`src/rtl/uart_cmd_arbiter.sv`:
```
// uart_cmd_arbiter: round-robin sharing of one uart command port among NUM_REQ requesters.
// Define UART_ARB_TIMEOUT_EN to close unanswered reads with rsp_err after TIMEOUT_CYCLES.
module uart_cmd_arbiter #(
  parameter int NUM_REQ        = 4,
  parameter int CMD_WIDTH      = 16,
  parameter int TIMEOUT_CYCLES = 20000
) (
  input  logic                         clk,
  input  logic                         rst_n,
  input  logic [NUM_REQ-1:0]           req_valid,
  input  logic [NUM_REQ*CMD_WIDTH-1:0] req_data,
  output logic [NUM_REQ-1:0]           req_ready,
  output logic [NUM_REQ-1:0]           rsp_valid,
  output logic [7:0]                   rsp_data,
  output logic                         rsp_err,
  output logic                         busy,
  output logic                         uart_cmd_valid,
  output logic [CMD_WIDTH-1:0]         uart_cmd_data,
  input  logic                         uart_cmd_ready,
  input  logic                         uart_read_valid,
  input  logic [7:0]                   uart_read_data
);
  localparam int IW = $clog2(NUM_REQ);
  typedef enum logic [2:0] {IDLE, ISSUE, WAIT_DONE, WAIT_RD, RESP} state_t;
  state_t state, state_nxt;
  logic [IW-1:0] last_grant, win, idx;
  logic found, grant, captured, have_rd, is_write, to_err;
  logic [7:0] rd_data, rd_sel;
  always_comb begin
    found = 1'b0;
    win = '0;
    idx = '0;
    for (int k = 1; k <= NUM_REQ; k++) begin
      idx = IW'((int'(last_grant) + k) % NUM_REQ);
      if (!found && req_valid[idx]) begin
        found = 1'b1;
        win = idx;
      end
    end
  end
  assign grant     = rst_n && state == IDLE && uart_cmd_ready && found;
  assign req_ready = grant ? NUM_REQ'(1) << win : '0;
  assign busy      = state != IDLE;
  assign is_write  = uart_cmd_data[CMD_WIDTH-1];
  // A pulse arriving in the same cycle it is needed counts as captured.
  assign have_rd   = captured | uart_read_valid;
  assign rd_sel    = captured ? rd_data : uart_read_data;
  always_comb begin
    state_nxt = state;
    case (state)
      IDLE:      state_nxt = grant ? ISSUE : IDLE;
      ISSUE:     state_nxt = WAIT_DONE;
      WAIT_DONE: state_nxt = !uart_cmd_ready ? WAIT_DONE : (is_write || have_rd) ? RESP : WAIT_RD;
      WAIT_RD:   state_nxt = (have_rd || to_err) ? RESP : WAIT_RD;
      RESP:      state_nxt = IDLE;
      default:   state_nxt = IDLE;
    endcase
  end
  always_ff @(posedge clk or negedge rst_n) begin
    if (!rst_n) begin
      state          <= IDLE;
      last_grant     <= IW'(NUM_REQ - 1);
      captured       <= 1'b0;
      rd_data        <= '0;
      uart_cmd_valid <= 1'b0;
      uart_cmd_data  <= '0;
      rsp_valid      <= '0;
      rsp_data       <= '0;
    end else begin
      state          <= state_nxt;
      uart_cmd_valid <= grant;
      rsp_valid      <= state_nxt == RESP ? NUM_REQ'(1) << last_grant : '0;
      rsp_data       <= (state_nxt == RESP && !is_write && !to_err) ? rd_sel : 8'h00;
      if (grant) begin
        last_grant    <= win;
        uart_cmd_data <= req_data[win*CMD_WIDTH +: CMD_WIDTH];
        captured      <= 1'b0;
      end else if ((state == WAIT_DONE || state == WAIT_RD) && uart_read_valid && !captured) begin
        captured <= 1'b1;
        rd_data  <= uart_read_data;
      end
    end
  end
`ifdef UART_ARB_TIMEOUT_EN
  logic [14:0] timer;
  assign to_err = state == WAIT_RD && !have_rd && timer == 15'(TIMEOUT_CYCLES - 1);
  always_ff @(posedge clk or negedge rst_n) begin
    if (!rst_n) begin
      timer   <= '0;
      rsp_err <= 1'b0;
    end else begin
      timer   <= state == WAIT_RD ? timer + 15'd1 : '0;
      rsp_err <= to_err;
    end
  end
`else
  assign to_err  = 1'b0;
  assign rsp_err = 1'b0;
`endif
endmodule

```
`config.mk`:
```
export PLATFORM = asap7
export DESIGN_NAME = uart_cmd_arbiter
export DESIGN_NICKNAME = d
export VERILOG_FILES = /design/src/rtl/uart_cmd_arbiter.sv
export SDC_FILE = /design/constraint.sdc
export NUM_CORES = 1
export LEC_CHECK = 0
export CORE_ASPECT_RATIO = 0.9
export CORE_MARGIN = 1
export CORE_UTILIZATION = 58
export CORNER = BC
export CTS_BUF_LIST = BUFx8_ASAP7_75t_R
export CTS_CLUSTER_DIAMETER = 30
export DETAILED_ROUTE_END_ITERATION = 8
export DONT_BUFFER_PORTS = 1
export PLACE_DENSITY = 0.79
export SYNTH_ARGS = -nofsm -noshare
export SYNTH_HDL_FRONTEND = slang
export SYNTH_SLANG_ARGS = --single-unit
```
`constraint.sdc`:
```
# times in ps, capacitances in fF
create_clock -name clk -period 187 [get_ports clk]
set_input_delay 37.4 -clock clk [delete_from_list [all_inputs] [get_ports clk]]
set_output_delay 37.4 -clock clk [all_outputs]
set_load 1 [all_outputs]
```
==> impl_metrics.py, run 1 <==
metrics = {
    "run_status": {
        "status": "complete, but fails checks",
        "violations": "negative setup slack",
    },
    "cts": {
        "clk_pin_slew_ps": 13,
        "cts_buffer_depth": 2,
        "cts_tree": "done",
        "cts-root-buf": "BUFx8",
        "clk_latency_ps": 36,
        "cts_num_sinks": 43,
        "cts_max_level": 2,
        "cts_made_buffers": 5,
    },
    "floorplan": {
        "num_io_pins": 115,
        "rows": 27,
        "die_w_um": 10.4,
        "core_um2": 60.6,
        "die-area_um2": 98.7,
        "die_h_um": 9.53,
        "start_util_pct": 60.2,
    },
    "finish": {
        "num-fill-cells": 299,
        "area_growth_pct": 25.9,
        "final_core_util_pct": 75.8,
        "n_antenna_cell": 0,
        "mostFrequentLayoutCells": "INVx1, DFFASRHQNx1, TIEHIx1, NAND2x1, BUFx3",
        "final_common_cell": "INVx1",
        "nNetsFinal": 435,
        "drive_gt1_share_pct": 34.0,
        "fin_area_um2": 46.0,
    },
    "worst_setup_path": {
        "end_kind": "output pin",
        "crit_slowest_cell": "DFFASRHQNx1",
        "worstPathMaxFanout": 5,
        "crit_arrival_ps": 187,
        "cp_cell_sequence": "INVx2 -> AO221x1 -> AO21x2 -> BUFx6f -> AND2x4",
        "r2r-start": "last_grant[1]",
        "r2r_slack_ps": -29,
        "rr_worst_depth": 9,
        "slowest_delay_ps": 56,
        "rr_endpoint": "uart_cmd_data[9]",
        "startpoint_type": "flop",
        "startpoint": "last_grant[1]",
        "worstPathRequired_ps": 150,
        "critical_path.endpoint": "req_ready[1]",
        "path_class": "reg2out",
    },
    "global_route": {
        "grt_pass1_vias": 2733,
        "grt_overflow_total": 0,
        "m3_usage_pct": 19.8,
        "grt_pass1_wl_um": 1320,
        "busiest_layer": "M2",
        "use_m4_pct": 4.93,
        "grtUsagem2_pct": 22.1,
        "grt_max_degree": 44,
        "grt_usage_pct": 10.6,
    },
    "synth": {
        "synthAdderAreaFrac_pct": 0,
        "ys.flop_type": "DFFASRHQNx1",
        "ys_types": 31,
        "synth_comb_area_leader": "simple AND/OR/NAND/NOR gates",
        "synth-seq-area-share_pct": 44.6,
        "yosysTopAreaCellShare_pct": 44.6,
        "yosysTopAreaCell": "DFFASRHQNx1",
        "synth_compound_area_share_pct": 21.5,
        "synth_area_leaders": "DFFASRHQNx1, NAND2x1, INVx1",
        "synth-simple-area-share_pct": 24.6,
        "synthXorXnorAreaFrac_pct": 0,
        "syn_inst": 274,
        "syn_avg_cell_area_um2": 0.133,
        "ys_warn_count": 1,
        "yosys_register_bits": 43,
        "synth_async_sr_flop_share_pct": 100,
        "synth_area_um2": 36.5,
    },
    "timing": {
        "min_period_ps": 224,
        "setup_viol": 20,
        "tightestPinTransition_ps": 148,
        "min_period_over_period_pct": 120,
        "hold_viol_final": 0,
        "rsz0062_at_grt": "yes",
        "layout_setup_ws_ps": -36.9,
        "maxSlewViolCount": 0,
        "maxSlewHeadroom_pct": 53.7,
        "fmax_mhz": 4470,
        "fin_skew_ps": 1.34,
    },
    "placed_design": {
        "hpwl_um": 607,
        "gp_congestion": 0.567,
        "dpl_worst_slack_ps": -15.2,
        "postPlaceCellArea_um2": 41.1,
        "portBuffers": 0,
    },
    "drt": {
        "routed_wl_um": 877,
        "dr.pass1.iters": 4,
        "vias_per_cell": 6.96,
        "antenna_left": 0,
        "wl_per_cell_um": 2.14,
        "first_iter_violations": 77,
        "drcViolationCount": 0,
        "vias": 2853,
    },
    "power": {
        "switching_share_pct": 36.9,
        "p_int_w": 0.00113,
        "p_comb_share_pct": 54.7,
        "power_switching_w": 0.000663,
        "ir_worst_vdd_v": 0.0104,
        "clock_power_share_pct": 14.2,
        "powerDensity_mw_per_mm2": 39000,
        "seqPwrFrac_pct": 31.1,
        "power_leakage_nw": 25.0,
    },
    "min_path": {
        "hp-class": "in2reg",
    },
    "job": {
        "drv_cap": 0,
    },
}
sequential cells by signal (all words and copies together), names as in the netlist:
signal / flops
uart_cmd_data: 16
rd_data: 8
rsp_data: 8
rsp_valid: 4
state: 3
last_grant: 2
captured: 1
uart_cmd_valid: 1
worst min path at each step:
stage / endpoint / cells past startpoint / startpoint / slack [ps]
floorplan: last_grant[0] / 0 / rst_n / 12
finish: rd_data[7] / 1 / uart_read_data[7] / 3
detailed placement: rd_data[4] / 0 / rst_n / 21
global route: rd_data[7] / 1 / uart_read_data[7] / 2
global placement: rd_data[4] / 0 / rst_n / 21
CTS: rd_data[6] / 1 / uart_read_data[6] / 0.6
worst max-delay path, delay by kind of cell, from the launching register on:
family,cells,cell delay [ps]
flip-flops,1,56
AO/OA/AOI/OAI,2,52
buffers and inverters,2,26
AND/OR/NAND/NOR,1,15
routing by layer:
layer,wire length [um],up-vias
M1,-,1041
M2,268,1480
M3,374,265
M4,146,67
M5,87,0
M6,0,0
M7,0,-
power groups by stage:
stage / logic, W / clock network (W) / registers, W
final: 0.000981 / 0.000256 / 0.000558
after global routing: 0.00102 / 0.000265 / 0.000566
after CTS: 0.000947 / 0.000257 / 0.000557
after detailed placement: 0.000766 / 0 / 0.000564
after global placement: 0.000756 / 0 / 0.000560
after floorplan: 0.000651 / 0 / 0.000562
synth_stat cells, types with 2 or more instances:
master / instances
AND2x2: 22
AND2x4: 2
AND3x1: 18
AND5x1: 2
AO21x1: 15
AO221x1: 9
AO22x1: 2
AO32x1: 11
AOI21x1: 2
BUFx2: 12
DFFASRHQNx1: 43
INVx1: 47
NAND2x1: 29
NOR2x1: 11
OA211x2: 15
OA21x2: 14
OR3x1: 4
OR4x1: 3
layout make-up:
class / instances / area [um^2] / area share, %
multi-input combinational: 166 / 17.8 / 38.7
sequential: 43 / 16.3 / 35.5
timing repair buffer: 46 / 5.07 / 11.0
inverter: 49 / 2.22 / 4.82
tie: 44 / 1.92 / 4.19
tap: 54 / 1.57 / 3.43
clock buffer: 5 / 0.875 / 1.90
clock inverter: 3 / 0.233 / 0.507
timing repair:
action | 4_1_cts | 5_1_grt
cloned | 1 | 1
pin swaps | 14 | 7
setup endpoints to repair | 20 | 20
endpoints found under the hold margin | 43 | 3
setup buffers | 18 | 3
gates resized for setup | 24 | 8
hold buffers | 1 | 3
through the flow:
step	std cells	power (W)	setup TNS, ps	hold WS (ps)
global route	410	0.00185	-572	1.96
global placement	377	0.00132	-107	21.3
finish	410	0.00179	-498	3.26
CTS	405	0.00176	-498	0.583
floorplan	316	0.00121	-75.9	11.6
detailed placement	377	0.00133	-169	21.2
kinds of logic (layout without fill, tap and decap cells):
family	Yosys count	in the layout
simple gates	96	96
compound gates	70	70
buf+inv	63	103
flops	43	43
other cells	2	44
(Power assumes the default switching activity.)
==> run 2: changes to the inputs <==
--- a/config.mk
+++ b/config.mk
@@ -7,13 +7,13 @@
 export LEC_CHECK = 0
 export CORE_ASPECT_RATIO = 0.9
 export CORE_MARGIN = 1
-export CORE_UTILIZATION = 58
+export CORE_UTILIZATION = 65
 export CORNER = BC
 export CTS_BUF_LIST = BUFx8_ASAP7_75t_R
 export CTS_CLUSTER_DIAMETER = 30
 export DETAILED_ROUTE_END_ITERATION = 8
 export DONT_BUFFER_PORTS = 1
-export PLACE_DENSITY = 0.79
+export PLACE_DENSITY = 0.84
 export SYNTH_ARGS = -nofsm -noshare
 export SYNTH_HDL_FRONTEND = slang
 export SYNTH_SLANG_ARGS = --single-unit
==> constraint.sdc (replaced) <==
# times in ps, capacitances in fF
create_clock -name clk -period 220 [get_ports clk]
set_input_delay 44 -clock clk [delete_from_list [all_inputs] [get_ports clk]]
set_output_delay 44 -clock clk [all_outputs]
set_load 1 [all_outputs]
==> run 2 against run 1 <==
Compared with the run above:
- the run still ends with negative setup slack unresolved
- die area shrank 8.6%
- power shrank 22%
- design area shrank 6.7%
- register-to-register slack gained 34 ps
- clock power shrank 7.8%
- via count shrank 0.53%
- first-iteration DRC count shrank 27%
- critical endpoint is now req_ready[0]
==> impl_metrics.py, run 2 (synthesized netlist as in run 1, its figures left out) <==
metrics = {
    "run_status": {
        "status": "complete, but fails checks",
        "violations": "negative setup slack",
    },
    "floorplan": {
        "die_w_um": 9.90,
        "die-area_um2": 90.2,
        "rows": 26,
        "core_um2": 55.0,
        "die_h_um": 9.11,
        "num_io_pins": 115,
        "start_util_pct": 66.4,
    },
    "cts": {
        "cts_tree": "done",
        "clk_pin_slew_ps": 13,
        "cts-root-buf": "BUFx8",
        "cts_num_sinks": 43,
        "cts_buffer_depth": 2,
        "cts_made_buffers": 5,
        "clk_latency_ps": 37,
        "cts_max_level": 2,
    },
    "worst_setup_path": {
        "crit_arrival_ps": 181,
        "end_kind": "output pin",
        "slowest_delay_ps": 53,
        "cp_cell_sequence": "BUFx3 -> AOI21x1 -> AO221x2 -> AND2x4 -> AND2x2",
        "startpoint_type": "flop",
        "critical_path_buf_inv_count": 1,
        "path_class": "reg2out",
        "worstPathRequired_ps": 176,
        "cp_top_family": "flip-flops",
        "worstPathMaxFanout": 5,
        "crit_slowest_cell": "DFFASRHQNx1",
    },
    "finish": {
        "final_common_cell": "INVx1",
        "largest_register_ffs": 16,
        "nNetsFinal": 420,
        "largest-register": "uart_cmd_data",
        "reg_top3": "uart_cmd_data: 16 flops, rd_data: 8 flops, rsp_data: 8 flops",
        "n_antenna_cell": 0,
        "mostFrequentLayoutCells": "INVx1, DFFASRHQNx1, TIEHIx1, NAND2x1, BUFx3",
        "area_growth_pct": 17.4,
        "drive_gt1_share_pct": 29.6,
        "final_core_util_pct": 78.0,
    },
    "global_route": {
        "m3_usage_pct": 19.5,
        "grt_overflow_total": 0,
        "grt_pass1_vias": 2649,
        "use_m4_pct": 5.20,
        "busiest_layer": "M2",
        "grtUsagem2_pct": 22.6,
        "grt_max_degree": 44,
        "grt_usage_pct": 10.7,
        "grt_pass1_wl_um": 1200,
    },
    "timing": {
        "maxSlewViolCount": 0,
        "tns_ps": -18.0,
        "fmax_mhz": 4450,
        "maxSlewHeadroom_pct": 55.3,
        "min_period_over_period_pct": 102,
        "hold_viol_final": 0,
        "setup_viol": 4,
        "min_period_ps": 225,
        "layout_setup_ws_ps": -4.96,
        "fin_skew_ps": 1.72,
        "rsz0062_at_grt": "yes",
        "tightestPinTransition_ps": 143,
    },
    "placed_design": {
        "dpl_worst_slack_ps": 12.3,
        "portBuffers": 0,
        "gp_congestion": 0.587,
        "hpwl_um": 565,
    },
    "job": {
        "drv_cap": 0,
    },
    "power": {
        "ir_worst_vdd_v": 0.00776,
        "power_leakage_nw": 22.0,
        "finalPower_w": 0.00140,
        "powerDensity_mw_per_mm2": 32700,
    },
    "drt": {
        "antenna_left": 0,
        "first_iter_violations": 56,
        "dr.pass1.iters": 4,
        "vias": 2838,
        "wl_per_cell_um": 2.05,
        "vias_per_cell": 7.22,
        "drcViolationCount": 0,
        "routed_wl_um": 804,
    },
    "min_path": {
        "hp-class": "in2reg",
    },
}
[run 2: power by group]
| part | internal (W) | switching [W] | total, W |
|---|---|---|---|
| registers | 0.000407 | 0.0000667 | 0.000473 |
| clock network | 0.000130 | 0.000106 | 0.000236 |
| logic | 0.000345 | 0.000349 | 0.000694 |
[run 2: timing repair]
action / in CTS / in global routing
resized for setup: 2 / 3
gates cloned: 3 / 0
hold endpoints to repair: 43 / 0
pin swaps: 5 / 0
endpoints found under the setup margin: 4 / 4
hold buffers: 1 / 0
setup buffers: 16 / 5
[run 2: cell type report]
type | count | area [um^2]
multi-input cells | 166 | 16.8
flip-flops and latches | 43 | 16.3
fillers | 277 | 12.1
repair buffers | 31 | 2.86
inverters | 49 | 2.22
tie cells | 44 | 1.92
well taps | 52 | 1.52
clock buffers | 6 | 1.05
clock inverters | 2 | 0.190
[run 2: per-layer routing]
layer | share of wire [%] | wire length (um)
M2 | 31 | 253
M3 | 41 | 327
M4 | 17 | 134
M5 | 11 | 89
M6 | 0 | 0
M7 | 0 | 0
[run 2: worst paths after layout]
kind / from / end / slack (ps) / cells past startpoint
worst max-delay path: last_grant[1] / req_ready[0] / -5 / 5
worst min-delay path: uart_read_data[6] / rd_data[6] / 7 / 1
worst max register to register: last_grant[1] / uart_cmd_data[7] / 5 / 9
worst min register to register: rd_data[3] / rd_data[3] / 49 / 2
max in group asynchronous: rst_n / last_grant[1] / 125 / 1
min in group asynchronous: rst_n / uart_cmd_data[11] / 31 / 1
[run 2: through the flow]
| step | cell area [um^2] | hold WS [ps] | cells |
|---|---|---|---|
| 5_1_grt | 42.9 | 6.34 | 393 |
| 4_1_cts | 42.4 | 7.11 | 388 |
| 3_5_place_dp | 39.4 | 27.8 | 360 |
| 3_3_place_gp | 39.4 | 27.9 | 360 |
| 2_1_floorplan | 38.4 | 18.2 | 316 |
| 6_report | 42.9 | 7.04 | 393 |
==> run 3: changes to the inputs <==
--- a/config.mk
+++ b/config.mk
@@ -6,10 +6,9 @@
 export NUM_CORES = 1
 export LEC_CHECK = 0
 export CORE_ASPECT_RATIO = 0.9
-export CORE_MARGIN = 1
 export CORE_UTILIZATION = 65
 export CORNER = BC
-export CTS_BUF_LIST = BUFx8_ASAP7_75t_R
+export CTS_BUF_LIST = BUFx2_ASAP7_75t_R
 export CTS_CLUSTER_DIAMETER = 30
 export DETAILED_ROUTE_END_ITERATION = 8
 export DONT_BUFFER_PORTS = 1
==> run 3 against run 2 <==
Compared with the run above:
- the flow still finishes with violations (negative setup slack)
- maximum frequency is 3.3% lower
- count of clock-buffer cells in the layout shrank 1
- routed wire length is 1.4% lower
- cell count grew 0.76%
- die area stayed put
- largest power group unchanged
==> impl_metrics.py, run 3 (synthesized netlist as in run 1, its figures left out) <==
metrics = {
    "cts": {
        "cts_num_sinks": 43,
        "cts_max_level": 2,
        "cts_buffer_depth": 2,
        "clk_latency_ps": 41,
        "cts_tree": "done",
        "cts_made_buffers": 5,
        "cts-root-buf": "BUFx2",
        "clk_pin_slew_ps": 30,
    },
    "global_route": {
        "grt_pass1_wl_um": 1190,
        "grt_max_degree": 44,
        "grtUsagem2_pct": 22.4,
        "busiest_layer": "M2",
        "grt_overflow_total": 0,
        "grt_usage_pct": 10.5,
        "m3_usage_pct": 18.8,
        "use_m4_pct": 4.89,
        "grt_pass1_vias": 2658,
    },
    "timing": {
        "maxSlewHeadroom_pct": 52.8,
        "rsz0062_at_grt": "yes",
        "fmax_mhz": 4300,
        "min_period_ps": 233,
        "tns_ps": -49.6,
        "layout_setup_ws_ps": -12.7,
        "hold_viol_final": 0,
        "fin_skew_ps": 3.60,
        "min_period_over_period_pct": 106,
        "setup_viol": 4,
        "maxSlewViolCount": 0,
        "tightestPinTransition_ps": 151,
    },
    "finish": {
        "nNetsFinal": 423,
        "n_antenna_cell": 0,
        "largest_register_ffs": 16,
        "drive_gt1_share_pct": 30.2,
        "mostFrequentLayoutCells": "INVx1, DFFASRHQNx1, TIEHIx1, NAND2x1, BUFx3",
        "area_growth_pct": 16.4,
        "num-fill-cells": 289,
        "reg_top3": "uart_cmd_data: 16 flops, rd_data: 8 flops, rsp_data: 8 flops",
        "largest-register": "uart_cmd_data",
        "final_common_cell": "INVx1",
    },
    "run_status": {
        "violations": "negative setup slack",
        "status": "complete, but fails checks",
    },
    "job": {
        "drv_cap": 0,
    },
    "worst_setup_path": {
        "startpoint_type": "flop",
        "slowest_delay_ps": 58,
        "worstPathRequired_ps": 176,
        "worstPathMaxFanout": 6,
        "crit_arrival_ps": 189,
        "rr_worst_depth": 9,
        "cp_cell_sequence": "BUFx3 -> AOI21x1 -> AO221x2 -> NOR2x2 -> AND2x4",
        "path_class": "reg2out",
        "end_kind": "output pin",
        "crit_slowest_cell": "DFFASRHQNx1",
    },
    "drt": {
        "dr.pass1.iters": 4,
        "drcViolationCount": 0,
        "vias_per_cell": 7.10,
        "wl_per_cell_um": 2.00,
        "first_iter_violations": 70,
        "antenna_left": 0,
        "vias": 2810,
        "routed_wl_um": 793,
    },
    "min_path": {
        "min_delay_path_depth": 1,
        "hp-class": "in2reg",
    },
    "power": {
        "ir_worst_vdd_v": 0.00728,
        "powerDensity_mw_per_mm2": 30700,
        "power_leakage_nw": 21.6,
        "finalPower_w": 0.00130,
    },
    "floorplan": {
        "die_h_um": 9.11,
        "start_util_pct": 66.4,
        "core_um2": 55.0,
        "num_io_pins": 115,
        "rows": 26,
        "die-area_um2": 90.2,
        "die_w_um": 9.90,
    },
    "placed_design": {
        "portBuffers": 0,
        "hpwl_um": 565,
        "gp_congestion": 0.587,
    },
}
## run 3: changes by cell type in the layout (fill, tap and decap cells not counted), sizes merged
| cell | previous run | this run |
|---|---|---|
| BUF | 37 | 39 |
| INV | 51 | 52 |
## run 3: per-layer routing
metal	wire length, um	vias to the layer above
M3	314	297
M6	0	0
M7	0	-
M2	245	1421
M4	141	75
M1	-	1017
M5	92	0
## run 3: per-stage QoR
stage | cell area, um^2 | hold slack [ps] | setup WS (ps) | cells | util (%)
3_3_place_gp | 39.4 | 27.9 | 15.9 | 360 | 71.7
6_report | 42.5 | 2.78 | -12.7 | 396 | 77.3
2_1_floorplan | 38.4 | 18.2 | 4.50 | 316 | -
4_1_cts | 42.0 | 2.40 | -10.9 | 391 | 76.3
5_1_grt | 42.5 | 0.275 | -18.1 | 396 | 77.3
3_5_place_dp | 39.4 | 27.8 | 12.3 | 360 | 71.7
## run 3: worst max-delay path, delay by kind of cell (launching register included)
kind | cells | cell delay (ps)
compound gates | 2 | 35
buf+inv | 1 | 20
flops | 1 | 58
simple gates | 2 | 34
## run 3: timing repair
action,4_1_cts,5_1_grt
hold buffers,4,1
resized for setup,2,4
cloned,3,0
endpoints found under the hold margin,46,1
setup buffers,16,5
endpoints found under the setup margin,4,5
pin swaps,5,0
## run 3: area by class of cell
cell class | instances | area [um^2] | share of cell area [%]
multi-input cells | 166 | 16.8 | 39.6
flip-flops and latches | 43 | 16.3 | 38.3
repair buffers | 34 | 3.11 | 7.30
inverters | 49 | 2.22 | 5.21
tie cells | 44 | 1.92 | 4.53
well taps | 52 | 1.52 | 3.57
clock buffers | 5 | 0.365 | 0.857
clock inverters | 3 | 0.248 | 0.583
## run 3: worst paths after layout
check                                       start                end  slack, ps
worst max-delay path                last_grant[1]       req_ready[3]        -13
worst min-delay path            uart_read_data[0]         rd_data[0]          3
worst max register to register      last_grant[1]  uart_cmd_data[15]          5
worst min register to register         rd_data[3]         rd_data[3]         50
max in group asynchronous                   rst_n      last_grant[1]        133
min in group asynchronous                   rst_n       rsp_valid[1]         20
## run 3: power by group
part           leakage (nW)  switching (W)  internal, W
Clock                 0.397       0.000103    0.0000399
Combinational          16.4       0.000346     0.000344
Sequential             4.81      0.0000662     0.000404
Total                  21.6       0.000516     0.000788
